<file path="src/rtl/key_scan_snapshot_if.sv">
// Purpose : read/hold port between the SPI slave and the key snapshot bank.
// Latency : rd_data_o is valid one core_clk cycle after a cycle with rd_en_i high.
// Backpr. : none; hold_i freezes bank writes while a byte is in flight.
// Ports   : hold_i, rd_en_i, rd_addr_i (SPI -> core), rd_data_o (core -> SPI).
interface key_scan_snapshot_if;
    logic       hold_i;
    logic       rd_en_i;
    logic [7:0] rd_addr_i;
    logic [7:0] rd_data_o;

    // SPI slave side drives requests.
    modport master (
        output hold_i,
        output rd_en_i,
        output rd_addr_i,
        input  rd_data_o
    );

    // Snapshot core side answers them.
    modport slave (
        input  hold_i,
        input  rd_en_i,
        input  rd_addr_i,
        output rd_data_o
    );
endinterface

</file>
<file path="src/rtl/key_scan_snapshot.sv">
// Purpose : sync + debounce NUM_KEYS switches, refresh a byte-wide snapshot bank.
// Latency : 2-flop sync, DEBOUNCE_DEPTH ticks to qualify, <= GROUPS cycles to bank, 1-cycle read.
// Backpr. : hold_i suppresses bank writes only; pointer, ticks and debounce keep running.
// Ports   : clk_g_int_buf, rstn_g_i (async low), keys_i raw levels, spi_bus (hold/read port),
//           keys_o debounced levels, key_tick_o sample-tick pulse, keys_valid_o first full sweep.
module key_scan_snapshot #(
    parameter int NUM_KEYS       = 61,
    parameter int TICK_PERIOD    = 400,
    parameter int DEBOUNCE_DEPTH = 4
) (
    input  logic                  clk_g_int_buf,
    input  logic                  rstn_g_i,
    input  logic [NUM_KEYS-1:0]   keys_i,
    key_scan_snapshot_if.slave    spi_bus,
    output logic [NUM_KEYS-1:0]   keys_o,
    output logic                  key_tick_o,
    output logic                  keys_valid_o
);
    localparam int GROUPS = (NUM_KEYS + 7) / 8;
    localparam int PTR_W  = (GROUPS > 1) ? $clog2(GROUPS) : 1;
    // Bank is sized to a power of two so the pointer/address can index it
    // without width games; entries at or above GROUPS are never written.
    localparam int DEPTH  = 1 << PTR_W;
    localparam int TICK_W = $clog2(TICK_PERIOD);
    localparam logic [8:0] GROUPS_W = 9'(GROUPS);

    logic [NUM_KEYS-1:0]       r_sync1;
    logic [NUM_KEYS-1:0]       r_sync2;
    logic [NUM_KEYS-1:0]       r_keys;
    logic [DEBOUNCE_DEPTH-1:0] r_hist [NUM_KEYS];
    logic [TICK_W-1:0]         r_tick_cnt;
    logic [PTR_W-1:0]          r_ptr;
    logic [7:0]                r_bank [DEPTH];
    logic [7:0]                r_rd_data;
    logic                      r_valid;

    logic                      w_tick;
    logic [8*DEPTH-1:0]        w_padded;
    logic [7:0]                w_wr_byte;
    logic                      w_wr_en;
    logic                      w_ptr_last;

    assign w_tick     = (r_tick_cnt == TICK_W'(TICK_PERIOD - 1));
    assign w_ptr_last = (r_ptr == PTR_W'(GROUPS - 1));
    assign w_wr_en    = ~spi_bus.hold_i;

    // Unused upper bits stay zero so padding in the last group reads 0.
    always_comb begin
        w_padded                 = '0;
        w_padded[NUM_KEYS-1:0]   = r_keys;
    end
    assign w_wr_byte = w_padded[{r_ptr, 3'b000} +: 8];

    assign keys_o            = r_keys;
    assign key_tick_o        = w_tick;
    assign keys_valid_o      = r_valid;
    assign spi_bus.rd_data_o = r_rd_data;

    // Synchroniser, tick generator and debounce.
    always_ff @(posedge clk_g_int_buf or negedge rstn_g_i) begin
        if (!rstn_g_i) begin
            r_sync1    <= '0;
            r_sync2    <= '0;
            r_keys     <= '0;
            r_tick_cnt <= '0;
            for (int n = 0; n < NUM_KEYS; n++) begin
                r_hist[n] <= '0;
            end
        end else begin
            r_sync1 <= keys_i;
            r_sync2 <= r_sync1;
            r_tick_cnt <= w_tick ? '0 : r_tick_cnt + 1'b1;
            if (w_tick) begin
                for (int n = 0; n < NUM_KEYS; n++) begin
                    r_hist[n] <= {r_hist[n][DEBOUNCE_DEPTH-2:0], r_sync2[n]};
                    // The shifted history is all-equal exactly when the older
                    // DEBOUNCE_DEPTH-1 samples already match the new one.
                    if (r_hist[n][DEBOUNCE_DEPTH-2:0] == {(DEBOUNCE_DEPTH-1){r_sync2[n]}}) begin
                        r_keys[n] <= r_sync2[n];
                    end
                end
            end
        end
    end

    // Group pointer, bank refresh, read port and sweep-valid flag.
    always_ff @(posedge clk_g_int_buf or negedge rstn_g_i) begin
        if (!rstn_g_i) begin
            r_ptr     <= '0;
            r_rd_data <= '0;
            r_valid   <= 1'b0;
            for (int g = 0; g < DEPTH; g++) begin
                r_bank[g] <= '0;
            end
        end else begin
            r_ptr <= w_ptr_last ? '0 : r_ptr + 1'b1;
            if (w_wr_en) begin
                r_bank[r_ptr] <= w_wr_byte;
                if (w_ptr_last) begin
                    r_valid <= 1'b1;
                end
            end
            // Reads sample the pre-write contents (read-before-write).
            if (spi_bus.rd_en_i) begin
                if ({1'b0, spi_bus.rd_addr_i} < GROUPS_W) begin
                    r_rd_data <= r_bank[spi_bus.rd_addr_i[PTR_W-1:0]];
                end else begin
                    r_rd_data <= 8'h00;
                end
            end
        end
    end
endmodule

</file>
<file path="src/flat_wrapper.sv">
// flat-port wrapper written by rule: the top's interface ports become plain ports
module key_scan_snapshot_flat 
#(
    parameter int NUM_KEYS       = 61,
    parameter int TICK_PERIOD    = 400,
    parameter int DEBOUNCE_DEPTH = 4
)
  (clk_g_int_buf, rstn_g_i, keys_i, keys_o, key_tick_o, keys_valid_o, spi_bus_hold_i, spi_bus_rd_en_i, spi_bus_rd_addr_i, spi_bus_rd_data_o);
  key_scan_snapshot_if spi_bus_i ();
  input  logic clk_g_int_buf;
  input  logic rstn_g_i;
  input  logic [NUM_KEYS-1:0] keys_i;
  output logic [NUM_KEYS-1:0] keys_o;
  output logic key_tick_o;
  output logic keys_valid_o;
  input wire logic [$bits(spi_bus_i.hold_i)-1:0] spi_bus_hold_i;
  input wire logic [$bits(spi_bus_i.rd_en_i)-1:0] spi_bus_rd_en_i;
  input wire logic [$bits(spi_bus_i.rd_addr_i)-1:0] spi_bus_rd_addr_i;
  output wire logic [$bits(spi_bus_i.rd_data_o)-1:0] spi_bus_rd_data_o;
  assign spi_bus_i.hold_i = spi_bus_hold_i;
  assign spi_bus_i.rd_en_i = spi_bus_rd_en_i;
  assign spi_bus_i.rd_addr_i = spi_bus_rd_addr_i;
  assign spi_bus_rd_data_o = spi_bus_i.rd_data_o;
  key_scan_snapshot #(.NUM_KEYS(NUM_KEYS), .TICK_PERIOD(TICK_PERIOD), .DEBOUNCE_DEPTH(DEBOUNCE_DEPTH)) u_core (.clk_g_int_buf(clk_g_int_buf), .rstn_g_i(rstn_g_i), .keys_i(keys_i), .spi_bus(spi_bus_i), .keys_o(keys_o), .key_tick_o(key_tick_o), .keys_valid_o(keys_valid_o));
endmodule
</file>
<file path="config.mk">
export PLATFORM = asap7
export DESIGN_NAME = key_scan_snapshot_flat
export DESIGN_NICKNAME = d
export VERILOG_FILES = /design/src/rtl/key_scan_snapshot_if.sv /design/src/rtl/key_scan_snapshot.sv /design/src/flat_wrapper.sv
export SDC_FILE = /design/constraint.sdc
export NUM_CORES = 1
export LEC_CHECK = 0
export ABC_AREA = 0
export ABC_CLOCK_PERIOD_IN_PS = 440
export BUFFER_PORTS_ARGS = -buffer_cell BUFx3_ASAP7_75t_R
export CAP_MARGIN = 20
export CORE_MARGIN = 1
export CORE_UTILIZATION = 28
export CORNER = BC
export CTS_CLUSTER_DIAMETER = 30
export DETAILED_ROUTE_END_ITERATION = 6
export HOLD_SLACK_MARGIN = 2.0
export PLACE_DENSITY = 0.49
export SYNTH_ARGS = -nofsm -noshare
export SYNTH_HDL_FRONTEND = slang
export SYNTH_SLANG_ARGS = --single-unit
</file>
<file path="constraint.sdc">
# times in ps, capacitances in fF
create_clock -name clk_g_int_buf -period 440 [get_ports clk_g_int_buf]
set_input_delay 22 -clock clk_g_int_buf [delete_from_list [all_inputs] [get_ports clk_g_int_buf]]
set_output_delay 22 -clock clk_g_int_buf [all_outputs]
set_load 5 [all_outputs]
</file>
==> Yosys cells after proc, flatten, opt, wreduce, memory -nomap -nowiden <==
Index checks and enable logic that the tools add are counted.
{ "totals": {"reg_bits": 451, "latchBits": 0, "ram_bits": 0, "romBits": 0, "input_bits": 73, "output_inout_bits": 71, "elab_cells": 281, "memories": 0} }
{ "op_classes": {"n_addsub": 2, "mul": 0, "div_mod_pow": 0, "magnitude_cmp": 4, "n_eq_ne": 63, "shift": 1, "muxes": 9, "n_bitwise": 3, "n_reduce_logical": 63} }
{ "ops": {"columns": ["cell", "n"], "rows": [
  ["== test 3 bit", 61],
  ["AND reduction 2 bit", 62],
  ["bitwise mux 64 bit", 1],
  ["indexed part select 64 x 7 -> 8 bit", 1],
  ["two-way mux 8 bit", 4],
  ["binary-select mux 8 bit (select 3 bit)", 1],
  ["demux 8 bit (select 3 bit)", 1],
  ["adder 9 x 1 -> 9 bit (second input constant)", 1],
  ["== test 9 bit (second input constant)", 1],
  ["two-way mux 9 bit", 1],
  ["greater-or-equal comparator 4 bit (second input constant)", 2],
  ["less-than comparator 8 x 4 -> 1 bit (second input constant)", 1],
  ["NOT 3 -> 4 bit", 2],
  ["less-than comparator 4 x 1 -> 1 bit (second input constant)", 1],
  ["adder 3 x 1 -> 3 bit (second input constant)", 1],
  ["== test 3 bit (second input constant)", 1],
  ["two-way mux 3 bit", 1],
  ["logical AND 1 bit", 1],
  ["NOT 1 bit", 1]
]} }

==> Depth between registers and ports, before layout <==
Gate-level depths: netlist of run 1.
{ "depth": {"depth_word": 6, "ltp_mapped": 9, "depth_no_buf": 5} }

==> Least setup slack after synthesis of run 1 <==
No wires, ideal clock.
{ "synth_path": {"path_type": "reg2reg", "startpoint": "register u_core.r_tick_cnt[0]", "endpoint": "register u_core.r_hist[122] in the netlist's numbering", "setup_ps": 15.2, "t_arrival_ps": 197.2, "required_ps": 424.8, "setup_slack_ps": 227.6, "stages_incl_launch_ff": 7, "n_path_buf": 3, "period_less_slack_ps": 212.4, "cell_sequence": "DFFASRHQNx1 OR4x1 OR3x1 BUFx3 BUFx3 BUFx2 AOI21x1"} }
{ "synth_via": {"elab_chain_cells": 1} }
{ "synth_lines": {"columns": ["item", "line_no", "rtl"], "rows": [
  ["start, declared", "key_scan_snapshot.sv:31", "logic [TICK_W-1:0] r_tick_cnt;"],
  ["start signal, assigned", "key_scan_snapshot.sv:72", "r_tick_cnt <= w_tick ? '0 : r_tick_cnt + 1'b1;"],
  ["== test 9 bit", "key_scan_snapshot.sv:43", "assign w_tick = (r_tick_cnt == TICK_W'(TICK_PERIOD - 1));"],
  ["end signal, assigned by index", "key_scan_snapshot.sv:75", "r_hist[n] <= {r_hist[n][DEBOUNCE_DEPTH-2:0], r_sync2[n]};"],
  ["end, declared", "key_scan_snapshot.sv:30", "logic [DEBOUNCE_DEPTH-1:0] r_hist [NUM_KEYS];"]
]} }
No other way between the ends.
A chain may end at the register's enable or synchronous reset.

==> Worst setup path after layout of run 1 <==
{ "layout_path": {"startpoint": "register u_core.r_tick_cnt[0]", "endpoint": "output port key_tick_o"} }
{ "layout_via": {"elab_chain_cells": 1} }
{ "layout_lines": {"columns": ["item", "line_no", "rtl"], "rows": [
  ["== test 9 bit", "key_scan_snapshot.sv:43", null],
  ["end, declared", "flat_wrapper.sv:14", "output logic key_tick_o;"]
]} }
No other way between the ends.

==> results of run 1 <==
## layout by cell type (no fill, tap or decap), drive strengths merged
cell type and n:
AND4 65, NAND2 29, AOI221 1, BUF 591
AOI22 14, INV 231, CKINVDC 1, NOR3 1
OR4 74, XOR2 4, AO21 121, OA21 7
AOI21 248, DFFASRHQN 451, AND2 231, AND3 10
NOR2 43, XNOR2 1, TIEHI 451, OR3 17
OAI21 18, OR5 11, OA211 24, NAND3 1
OR2 2, AO31 18, AO32 8, AND5 61
## flip-flops by register name (all words and copies together), names as in the netlist
| name | flops |
|---|---|
| u_core.r_sync1 | 61 |
| u_core.r_sync2 | 61 |
| u_core.r_bank | 64 |
| u_core.r_ptr | 3 |
| u_core.keys_valid_o | 1 |
| u_core.r_hist | 183 |
| u_core.keys_o | 61 |
| u_core.r_tick_cnt | 9 |
| u_core.spi_bus.rd_data_o | 8 |
## final timing paths
| kind | start | end | slack (ps) | cells past startpoint |
|---|---|---|---|---|
| worst max-delay path | u_core.r_tick_cnt[0]$_DFF_PN0_ | key_tick_o | 84 | 5 |
| worst max register to register | u_core.r_tick_cnt[0]$_DFF_PN0_ | u_core.keys_o[19]$_DFFE_PN0P_ | 94 | 5 |
| worst min-delay path | rstn_g_i | u_core.r_sync2[12]$_DFF_PN0_ | 0.2 | 5 |
| worst min register to register | u_core.r_sync1[17]$_DFF_PN0_ | u_core.r_sync2[17]$_DFF_PN0_ | 28 | 1 |
| min in group clk_g_int_buf | keys_i[30] | u_core.r_sync1[30]$_DFF_PN0_ | 9 | 6 |
| max in group asynchronous | rstn_g_i | u_core.r_hist[120]$_DFFE_PN0P_ | 331 | 5 |
## layout make-up
cell class | instances | area, um2
tap | 301 | 8.78
sequential | 451 | 171
clock buffer | 34 | 9.19
timing repair buffer | 557 | 43.7
multi-input combinational | 1009 | 109
tie | 451 | 19.7
inverter | 221 | 9.70
clock inverter | 11 | 1.20
fill | 4954 | 682
## report_power, final
| group | switching [W] | total [W] | leakage [nW] | internal (W) |
|---|---|---|---|---|
| registers | 0.0000193 | 0.000989 | 47.4 | 0.000970 |
| clock network | 0.000567 | 0.00117 | 9.82 | 0.000604 |
| logic | 0.000119 | 0.000223 | 116 | 0.000103 |
## per-layer routing
metal	vias to the layer above	wire length, um	GRT usage
M7	-	0	0
M6	0	0	0
M5	2	172	0.0130
M4	143	365	0.0107
M3	774	3250	0.133
M2	11708	2710	0.160
M1	7513	-	-
## per-stage QoR
stage | hold slack [ps] | worst slack (ps) | total power (W) | util | std cells
floorplan | 5.10 | 228 | 0.00109 | - | 2225
global placement | 22.2 | 157 | 0.00116 | 0.316 | 2598
detailed placement | 22.2 | 153 | 0.00116 | 0.316 | 2598
CTS | 2.36 | 77.4 | 0.00241 | 0.353 | 3035
global route | 2.47 | 67.5 | 0.00247 | 0.353 | 3035
finish | 0.226 | 83.7 | 0.00238 | 0.353 | 3035
## logic make-up (layout without fill, tap and decap cells)
| kind of cell | Yosys count | after routing | synth area share |
|---|---|---|---|
| simple gates | 545 | 545 | 0.188 |
| compound gates | 459 | 459 | 0.176 |
| flops | 451 | 451 | 0.575 |
| buf+inv | 314 | 823 | 0.0578 |
| xor+xnor | 5 | 5 | 0.00270 |
| other cells | 1 | 451 | 0.000147 |
## critical path: stages, from the launching register on
cell,delay [ps]
DFFASRHQNx1_ASAP7_75t_R,55
OR4x1_ASAP7_75t_R,45
OR3x4_ASAP7_75t_R,51
INVx3_ASAP7_75t_R,37
BUFx3_ASAP7_75t_R,35
BUFx3_ASAP7_75t_R,23
## timing repair
action / 4_1_cts / 5_1_grt
hold buffers: 392 / 0
hold endpoints to repair: 172 / 0
setup buffers: 0 / 0
==> implementation parameters, run 1 <==
Parameter                              Value

GRT
  Via count of the first global-routing pass ... 18,348
  Overall fraction of global-route tracks in use ... 0.0647
  Largest net degree at the start of global routing ... 102
  Sum of overflow across all layers after global routing ... 0
  Wire length of the first global-routing pass ... between 10,000 and 15,000 um

Power
  Leak ... 173 nW
  Max rail drop VDD ... 0.00321 V
  Total power density per cell area ... 6390 nW/um2

Critical path
  Kind of critical path ... register to output port
  Critical path required time ... 418 ps
  Data arrival time of the critical path ... 334 ps
  Critical Path Start Type ... register
  Worst Setup End Kind ... output port
  Critical-path maximum fanout ... 36

Hold path
  Type of the tightest min-delay check ... input pin to asynchronous set/reset pin

Synthesis
  Flip-flop and latch count after synthesis ... 451
  Seq/Total Area, Yosys ... 0.575
  Synth warn ... 1
  Post-synthesis cell type count ... 31
  Average size of a mapped cell ... 0.168 um2
  Count of mapped cells out of synthesis ... around 1,800
  Dominant cells by area after synthesis ... DFFASRHQNx1_ASAP7_75t_R 57%, AOI21x1_ASAP7_75t_R 9.7%, AND2x2_ASAP7_75t_R 6.8%, AO21x1_ASAP7_75t_R 3.6%, INVx1_ASAP7_75t_R 3.2%
  Primary flip-flop cell chosen by synthesis mapping ... DFFASRHQNx1_ASAP7_75t_R
  Most frequent cell after synthesis ... DFFASRHQNx1_ASAP7_75t_R
  Area of the mapped netlist ... 297 um2
  Fraction of synthesized cell area taken by the top area cell type ... 0.575
  Share of async-settable or async-resettable flops after synthesis ... 1.00
  Most frequent cells after synthesis ... 451 x DFFASRHQNx1_ASAP7_75t_R, 248 x AOI21x1_ASAP7_75t_R, 231 x AND2x2_ASAP7_75t_R
  Cell accounting for the most synthesized area ... DFFASRHQNx1_ASAP7_75t_R

Drt
  Router iterations before antenna repair ... 4
  Post-detailed-route count of antenna-violating nets ... 0
  Vias after detailed routing ... slightly above 20,000
  Final routed wire length divided by cell count ... 2.14 um
  Wire length after detailed routing ... between 6000 and 7000 um
  Number of violations reported at the end of detailed-routing iteration 0 ... 456
  Via density per instance ... 6.64
  Detailed-route DRC error count ... 0

Clock network
  Post_cts resized ... 0
  CTS H-tree depth ... 1
  Clk Latency, worst-skew pair ... 76 ps
  Clock buffer depth ... 3
  Number of buffers created by CTS ... 25
  TritonCTS clock tree ... done
  Master cell of the clock root buffer ... BUFx8_ASAP7_75t_R
  # clock sinks ... 451
  CTS clock-pin slew for the worst setup and hold paths ... 14 ps

Timing
  Worst Clk Skew ... 9.01 ps
  Setup repair after global routing missed its margin ... no
  Final setup violation count ... 0
  Hold Vio Cnt, Final ... 0
  Number of pins exceeding their max-slew limit in the final report ... 0
  Fin crit period ... 356 ps
  Final period utilization ... 0.810
  Final-layout setup total negative slack ... 0 ps
  Headroom to the max-slew limit ... 0.0640
  Slew of the pin with the lowest slew margin ... 300 ps
  Achievable Freq ... between 2 and 3 GHz

Die
  Initial cell density of the core ... 0.282
  Die Width ... 34.6 um
  Number of placed I/O pins ... 144
  Number of placement rows ... 120
  Area of the core ... 1060 um2
  Vertical die dimension ... roughly 35 um
  Die Outline Area ... 1200 um2

Place
  Placement-stage cell area ... between 300 and 400 um2
  Post-DP HPWL ... 4370 um
  Final Wtd Congestion ... 0.547
  Port Buffers ... around 140

Job
  Maximum Capacitance Violations ... 0

Layout
  Post-route standard cell area excluding fillers ... 373 um2
  Synthesis-to-layout area growth ... 25.2%
  Final nets ... 2,789
  Diode insertion count for antenna repair ... 0
  Share of layout cells above drive strength 1 ... 0.334

Status
  Status ... completed
Power figures use the tool's default switching activity.
==> inputs of run 2 (changes only) <==
ABC_CLOCK_PERIOD_IN_PS = 360   (was 440)
clock period = 360 ps   (was 440 ps; I/O delays follow)
==> implementation parameters, run 2 (same netlist as run 1, synthesis figures left out) <==
Parameter                              Value

Status
  Status ... completed

Critical path
  Worst Setup End Kind ... output port
  List of cells traversed by the critical path ... OR4x1 -> OR3x4 -> INVx3 -> BUFx3 -> BUFx3
  CP delay by family, top ... simple AND/OR/NAND/NOR gates
  Most common cell on crit path ... BUFx3_ASAP7_75t_R
  Data arrival time of the critical path ... 327 ps (-7 ps)
  Critical Path Start Type ... register
  Critical-path maximum fanout ... 27 (-25%)
  Kind of critical path ... register to output port
  R2R setup slack ... 51 ps (-44 ps)
  Critical Path Max Stage Delay ... 55 ps (about the same)
  Slowest cell on the critical path ... DFFASRHQNx1_ASAP7_75t_R
  WP buf/inv ... 3 (unchanged)
  Critical path required time ... 342 ps (-76 ps)

Drt
  Number of violations reported at the end of detailed-routing iteration 0 ... 561 (+23%)
  Vias after detailed routing ... 20,170 (+0.15%)
  Post-detailed-route count of antenna-violating nets ... 0 (unchanged)
  Detailed-route DRC error count ... 0 (unchanged)
  Wire length after detailed routing ... 6480 um (-0.26%)
  Via density per instance ... 6.59 (-0.64%)
  Sum of M3 wire segment lengths after detailed routing ... 3300 um (+1.4%)
  Router iterations before antenna repair ... 4 (unchanged)
  Wire length on M4 ... 402 um (+10%)
  Final routed wire length divided by cell count ... 2.12 um (-1.0%)
  M2 Wirelength ... 2640 um (-2.7%)

Power
  Leak ... 174 nW (+0.58%)
  Max rail drop VDD ... 0.00429 V (+34%)
  Total power density per cell area ... 7770 nW/um2 (+22%)
  Overall Power ... 0.00291 W (+22%)

GRT
  Wire length of the first global-routing pass ... 10,100 um (+0.30%)
  Largest net degree at the start of global routing ... 93 (-8.8%)
  Sum of overflow across all layers after global routing ... 0 (unchanged)
  Overall fraction of global-route tracks in use ... 0.0646 (-0.000108)
  Via count of the first global-routing pass ... 18,859 (+2.8%)

Timing
  Achievable Freq ... 2.90 GHz
  Worst Clk Skew ... 9.89 ps (+0.882 ps)
  Final period utilization ... 0.959
  Hold Vio Cnt, Final ... 0 (unchanged)
  Slew of the pin with the lowest slew margin ... 193 ps (-107 ps)
  Fin crit period ... 345 ps
  Headroom to the max-slew limit ... 0.397 (+0.333)
  Number of pins exceeding their max-slew limit in the final report ... 0 (unchanged)
  Final-layout setup total negative slack ... 0 ps (unchanged)
  Setup repair after global routing missed its margin ... no
  Final setup violation count ... 0 (unchanged)

Die
  Die Width ... 34.6 um (unchanged)
  Vertical die dimension ... 34.6 um (unchanged)
  Initial cell density of the core ... 0.282 (unchanged)
  Number of placement rows ... 120 (unchanged)
  Number of placed I/O pins ... 144 (unchanged)
  Area of the core ... 1060 um2 (unchanged)
  Die Outline Area ... 1200 um2 (unchanged)

Clock network
  CTS clock-pin slew for the worst setup and hold paths ... 14 ps (about the same)
  CTS H-tree depth ... 1 (unchanged)
  TritonCTS clock tree ... done
  Master cell of the clock root buffer ... BUFx8_ASAP7_75t_R
  Clock buffer depth ... 3 (unchanged)
  Number of buffers created by CTS ... 26 (+4.0%)
  Clk Latency, worst-skew pair ... 77 ps (about the same)
  # clock sinks ... 451 (unchanged)

Place
  Final Wtd Congestion ... 0.545 (-0.46%)
  Port Buffers ... 143 (unchanged)
  Cell count after placement ... 2,598 (unchanged)
  Post-DP HPWL ... 4360 um (-0.22%)

Layout
  Share of layout cells above drive strength 1 ... 0.340 (+0.00579)
  Leading registers by flop count ... u_core.r_hist x183, u_core.r_bank x64
  Diode insertion count for antenna repair ... 0 (unchanged)
  Number of cells in the finished layout apart from fillers ... 3,059 (+0.79%)
  Top register by number of flip-flops ... u_core.r_hist
  Combined area of the multi-input logic cells ... 109 um2 (unchanged)
  Synthesis-to-layout area growth ... 25.7%
  Sequential cell area ... 171 um2 (unchanged)
  Fillers ... 4,994 (+0.81%)
  Flip-flop count of the largest register, all copies and words added ... 183 (unchanged)
  Final nets ... 2,811 (+0.79%)
  Commonest cells after routing, fill and taps aside ... 451 x DFFASRHQNx1_ASAP7_75t_R, 451 x TIEHIx1_ASAP7_75t_R, 416 x BUFx2_ASAP7_75t_R, 248 x AOI21x1_ASAP7_75t_R, 231 x AND2x2_ASAP7_75t_R

Hold path
  Type of the tightest min-delay check ... input pin to asynchronous set/reset pin

Job
  Maximum Capacitance Violations ... 0 (unchanged)
-- run 2: changes by cell type in the layout (fill, tap and decap cells not counted) --
cell                      delta
BUFx12_ASAP7_75t_R           -4
BUFx16f_ASAP7_75t_R          +2
BUFx2_ASAP7_75t_R           +22
BUFx3_ASAP7_75t_R            -2
BUFx6f_ASAP7_75t_R           +2
BUFx8_ASAP7_75t_R            +1
CKINVDCx6p67_ASAP7_75t_R     -1
INVx3_ASAP7_75t_R            +3
INVx4_ASAP7_75t_R            +1
-- run 2: path summary, 6_finish.rpt --
path,from,endpoint,cells after the start
max,u_core.r_tick_cnt[0]$_DFF_PN0_,key_tick_o,5
min,rstn_g_i,u_core.r_hist[190]$_DFFE_PN0P_,6
max reg2reg,u_core.r_tick_cnt[0]$_DFF_PN0_,u_core.keys_o[42]$_DFFE_PN0P_,5
min reg2reg,u_core.r_sync1[21]$_DFF_PN0_,u_core.r_sync2[21]$_DFF_PN0_,1
max in group asynchronous,rstn_g_i,u_core.spi_bus.rd_data_o[4]$_DFFE_PN0P_,7
min in group clk_g_int_buf,keys_i[39],u_core.r_sync1[39]$_DFF_PN0_,7
-- run 2: final cells by class --
cell class	instances	share of cell area
Sequential cell	451	0.457
Multi-Input combinational cell	1009	0.292
Timing Repair Buffer	578	0.121
Tie cell	451	0.0527
Inverter	221	0.0259
Clock buffer	34	0.0242
Tap cell	301	0.0235
Clock inverter	14	0.00308
-- run 2: stage by stage --
stage               cell area, um2   util  hold slack [ps]  setup WS (ps)
finish                         374  0.355             9.75           14.6
floorplan                      317      -             1.10            148
global placement               334  0.316             18.2           76.6
detailed placement             334  0.316             18.2           71.5
CTS                            374  0.355             2.17           9.99
global route                   374  0.355             5.09           1.76
-- run 2: power breakdown --
part	switching, W	total, W	internal (W)
logic	0.000147	0.000279	0.000131
clock network	0.000697	0.00142	0.000724
registers	0.0000234	0.00121	0.00118
-- run 2: per-layer routing --
metal,vias up,share of wire,global-route usage
M7,-,0,0
M6,0,0,0
M5,0,0.022,0.0105
M4,127,0.062,0.0113
M3,759,0.51,0.138
M2,11725,0.41,0.154
M1,7559,-,-
-- run 2: tightest hold or removal path: stages --
cell	delay (ps)
BUFx2_ASAP7_75t_R	10
BUFx2_ASAP7_75t_R	11
BUFx2_ASAP7_75t_R	11
BUFx2_ASAP7_75t_R	12
BUFx10_ASAP7_75t_R	15
BUFx6f_ASAP7_75t_R	24
-- run 2: what timing repair did --
item | 4_1_cts | 5_1_grt
hold buffers | 413 | 0
setup buffers | 0 | 0
endpoints found under the hold margin | 264 | 0
==> inputs of run 3 (changes only) <==
ABC_CLOCK_PERIOD_IN_PS = 390   (was 360)
CORE_UTILIZATION = 45   (was 28)
PLACE_DENSITY = 0.68   (was 0.49)
clock period = 390 ps   (was 360 ps; I/O delays follow)
==> implementation parameters, run 3 (same netlist as run 1, synthesis figures left out) <==
Parameter                              Value

Power
  Total power density per cell area ... 7180 nW/um2 (-7.6%)
  Leak ... 173 nW (-0.87%)
  Max rail drop VDD ... 0.00497 V (+16%)

Timing
  Number of pins exceeding their max-slew limit in the final report ... 0 (unchanged)
  Setup repair after global routing missed its margin ... no
  Headroom to the max-slew limit ... 0.349 (-0.0476)
  Fin crit period ... 375 ps
  Hold_ws ... -1.96 ps (-11.7 ps)
  Final period utilization ... 0.963
  Hold Vio Cnt, Final ... 3 (+3)
  Achievable Freq ... 2.66 GHz
  Least setup slack across all paths after layout ... 14.5 ps (-0.0745 ps)
  Slew of the pin with the lowest slew margin ... 208 ps (+15.2 ps)
  Worst Clk Skew ... 9.22 ps (-0.668 ps)
  Final setup violation count ... 0 (unchanged)
  Final-layout setup total negative slack ... 0 ps (unchanged)

Place
  Port Buffers ... 143 (unchanged)
  Placement-stage cell area ... 331 um2 (-0.66%)
  Post-DP HPWL ... 3810 um (-13%)
  Final Wtd Congestion ... 0.556 (+2.1%)
  Worst setup slack after placement ... 90.1 ps (+18.5 ps)

Status
  Status ... complete, but fails checks
  Violations in the final reports ... negative hold slack

Drt
  Wire length after detailed routing ... 5800 um (-11%)
  Post-detailed-route count of antenna-violating nets ... 0 (unchanged)
  Number of violations reported at the end of detailed-routing iteration 0 ... 549 (-2.1%)
  Wire length on M4 ... 441 um (+9.7%)
  Final routed wire length divided by cell count ... 1.96 um (-7.7%)
  Via density per instance ... 6.76 (+2.6%)
  Router iterations before antenna repair ... 4 (unchanged)
  Vias after detailed routing ... 20,036 (-0.66%)
  Sum of M3 wire segment lengths after detailed routing ... 3020 um (-8.4%)
  M2 Wirelength ... 2210 um (-16%)
  Detailed-route DRC error count ... 0 (unchanged)

Clock network
  Master cell of the clock root buffer ... BUFx8_ASAP7_75t_R
  TritonCTS clock tree ... done
  Post-CTS setup buffer count ... 0 (unchanged)
  CTS clock-pin slew for the worst setup and hold paths ... 13 ps (about the same)
  Clock buffer depth ... 3 (unchanged)
  Clk Latency, worst-skew pair ... 76 ps (about the same)
  Number of buffers created by CTS ... 24 (-7.7%)
  # clock sinks ... 451 (unchanged)
  CTS H-tree depth ... 1 (unchanged)

Layout
  Post-route standard cell area excluding fillers ... 370 um2 (-1.1%)
  Flip-flop count of the largest register, all copies and words added ... 183 (unchanged)
  Share of layout cells above drive strength 1 ... 0.332 (-0.00775)
  Diode insertion count for antenna repair ... 0 (unchanged)
  Post-route core utilization ... 0.568 (+0.214)
  Commonest cells after routing, fill and taps aside ... 451 x DFFASRHQNx1_ASAP7_75t_R, 451 x TIEHIx1_ASAP7_75t_R, 388 x BUFx2_ASAP7_75t_R, 248 x AOI21x1_ASAP7_75t_R, 231 x AND2x2_ASAP7_75t_R
  Top register by number of flip-flops ... u_core.r_hist
  Synthesis-to-layout area growth ... 24.4%
  Final nets ... 2,781 (-1.1%)
  Leading registers by flop count ... u_core.r_hist x183, u_core.r_bank x64

Die
  Initial cell density of the core ... 0.457 (+0.175)
  Die Width ... 27.7 um (-20%)
  Vertical die dimension ... 27.7 um (-20%)
  Number of placement rows ... 94 (-22%)
  Number of placed I/O pins ... 144 (unchanged)
  Area of the core ... 651 um2 (-38%)
  Die Outline Area ... 768 um2 (-36%)

GRT
  Via count of the first global-routing pass ... 18,507 (-1.9%)
  Largest net degree at the start of global routing ... 82 (-12%)
  Wire length of the first global-routing pass ... 9410 um (-7.0%)
  Sum of overflow across all layers after global routing ... 0 (unchanged)
  Overall fraction of global-route tracks in use ... 0.0914 (+0.0268)

Job
  Maximum Capacitance Violations ... 0 (unchanged)

Critical path
  Worst Setup End Kind ... output port
  Critical-path maximum fanout ... 34 (+26%)
  Critical Path Start Type ... register
  Kind of critical path ... register to output port
  Critical path required time ... 371 ps (+28 ps)
  Data arrival time of the critical path ... 356 ps (+29 ps)

Hold path
  Type of the tightest min-delay check ... input pin to asynchronous set/reset pin
[run 3: changes by cell type in the layout (fill, tap and decap cells not counted)]
cell	delta
BUFx8_ASAP7_75t_R	+1
BUFx2_ASAP7_75t_R	-28
INVx3_ASAP7_75t_R	-5
CKINVDCx5p33_ASAP7_75t_R	+1
INVx5_ASAP7_75t_R	+1
BUFx6f_ASAP7_75t_R	-2
BUFx16f_ASAP7_75t_R	-2
BUFx12_ASAP7_75t_R	+3
INVx4_ASAP7_75t_R	-1
[run 3: stage by stage]
step / instances / hold WS, ps / power [W]
after floorplan: 2225 / 2.60 / 0.00123
after global placement: 2531 / 19.7 / 0.00130
after detailed placement: 2531 / 19.7 / 0.00131
after CTS: 2962 / 2.06 / 0.00267
after global routing: 2962 / 2.41 / 0.00274
final: 2962 / -1.96 / 0.00266
[run 3: layout make-up]
cell class                      count  area [um2]
Fill cell                        3293         281
Sequential cell                   451         171
Multi-Input combinational cell   1009         109
Timing Repair Buffer              550        43.2
Tie cell                          451        19.7
Inverter                          221        9.71
Clock buffer                       34        9.13
Tap cell                          236        6.88
Clock inverter                     10        1.11
[run 3: worst paths after layout]
kind,endpoint,slack (ps),startpoint,depth (start not counted)
min in group clk_g_int_buf,u_core.r_sync1[31]$_DFF_PN0_,5,keys_i[31],6
hold / removal,u_core.r_sync2[47]$_DFF_PN0_,-2,rstn_g_i,5
hold reg to reg,u_core.r_sync2[39]$_DFF_PN0_,26,u_core.r_sync1[39]$_DFF_PN0_,1
setup reg to reg,u_core.keys_o[29]$_DFFE_PN0P_,63,u_core.r_tick_cnt[0]$_DFF_PN0_,5
max in group asynchronous,u_core.r_bank[5]$_DFFE_PN0P_,315,rstn_g_i,5
setup / recovery,key_tick_o,15,u_core.r_tick_cnt[0]$_DFF_PN0_,5
[run 3: where the power goes]
part           internal (W)  total [W]  switching (W)  leakage [nW]
Clock              0.000673    0.00129       0.000620          9.69
Combinational      0.000116   0.000250       0.000134           116
Sequential          0.00109    0.00111      0.0000211          47.4
[run 3: critical path, stage by stage, from the launching register on]
cell and delay (ps):
DFFASRHQNx1_ASAP7_75t_R 55, OR4x1_ASAP7_75t_R 44, OR3x4_ASAP7_75t_R 56, INVx4_ASAP7_75t_R 34, BUFx3_ASAP7_75t_R 42, BUFx3_ASAP7_75t_R 27
[run 3: layer usage]
layer  vias to the layer above  part of all wire  track usage
M7                           -                 0            0
M6                           0                 0            0
M5                           0             0.021       0.0136
M4                         124             0.076       0.0125
M3                         986              0.52        0.197
M2                       11429              0.38        0.223
M1                        7497                 -            -
[run 3: what timing repair did]
item                       CTS  global route
hold endpoints to repair   173             0
hold buffers               387             0
setup endpoints to repair    0             1
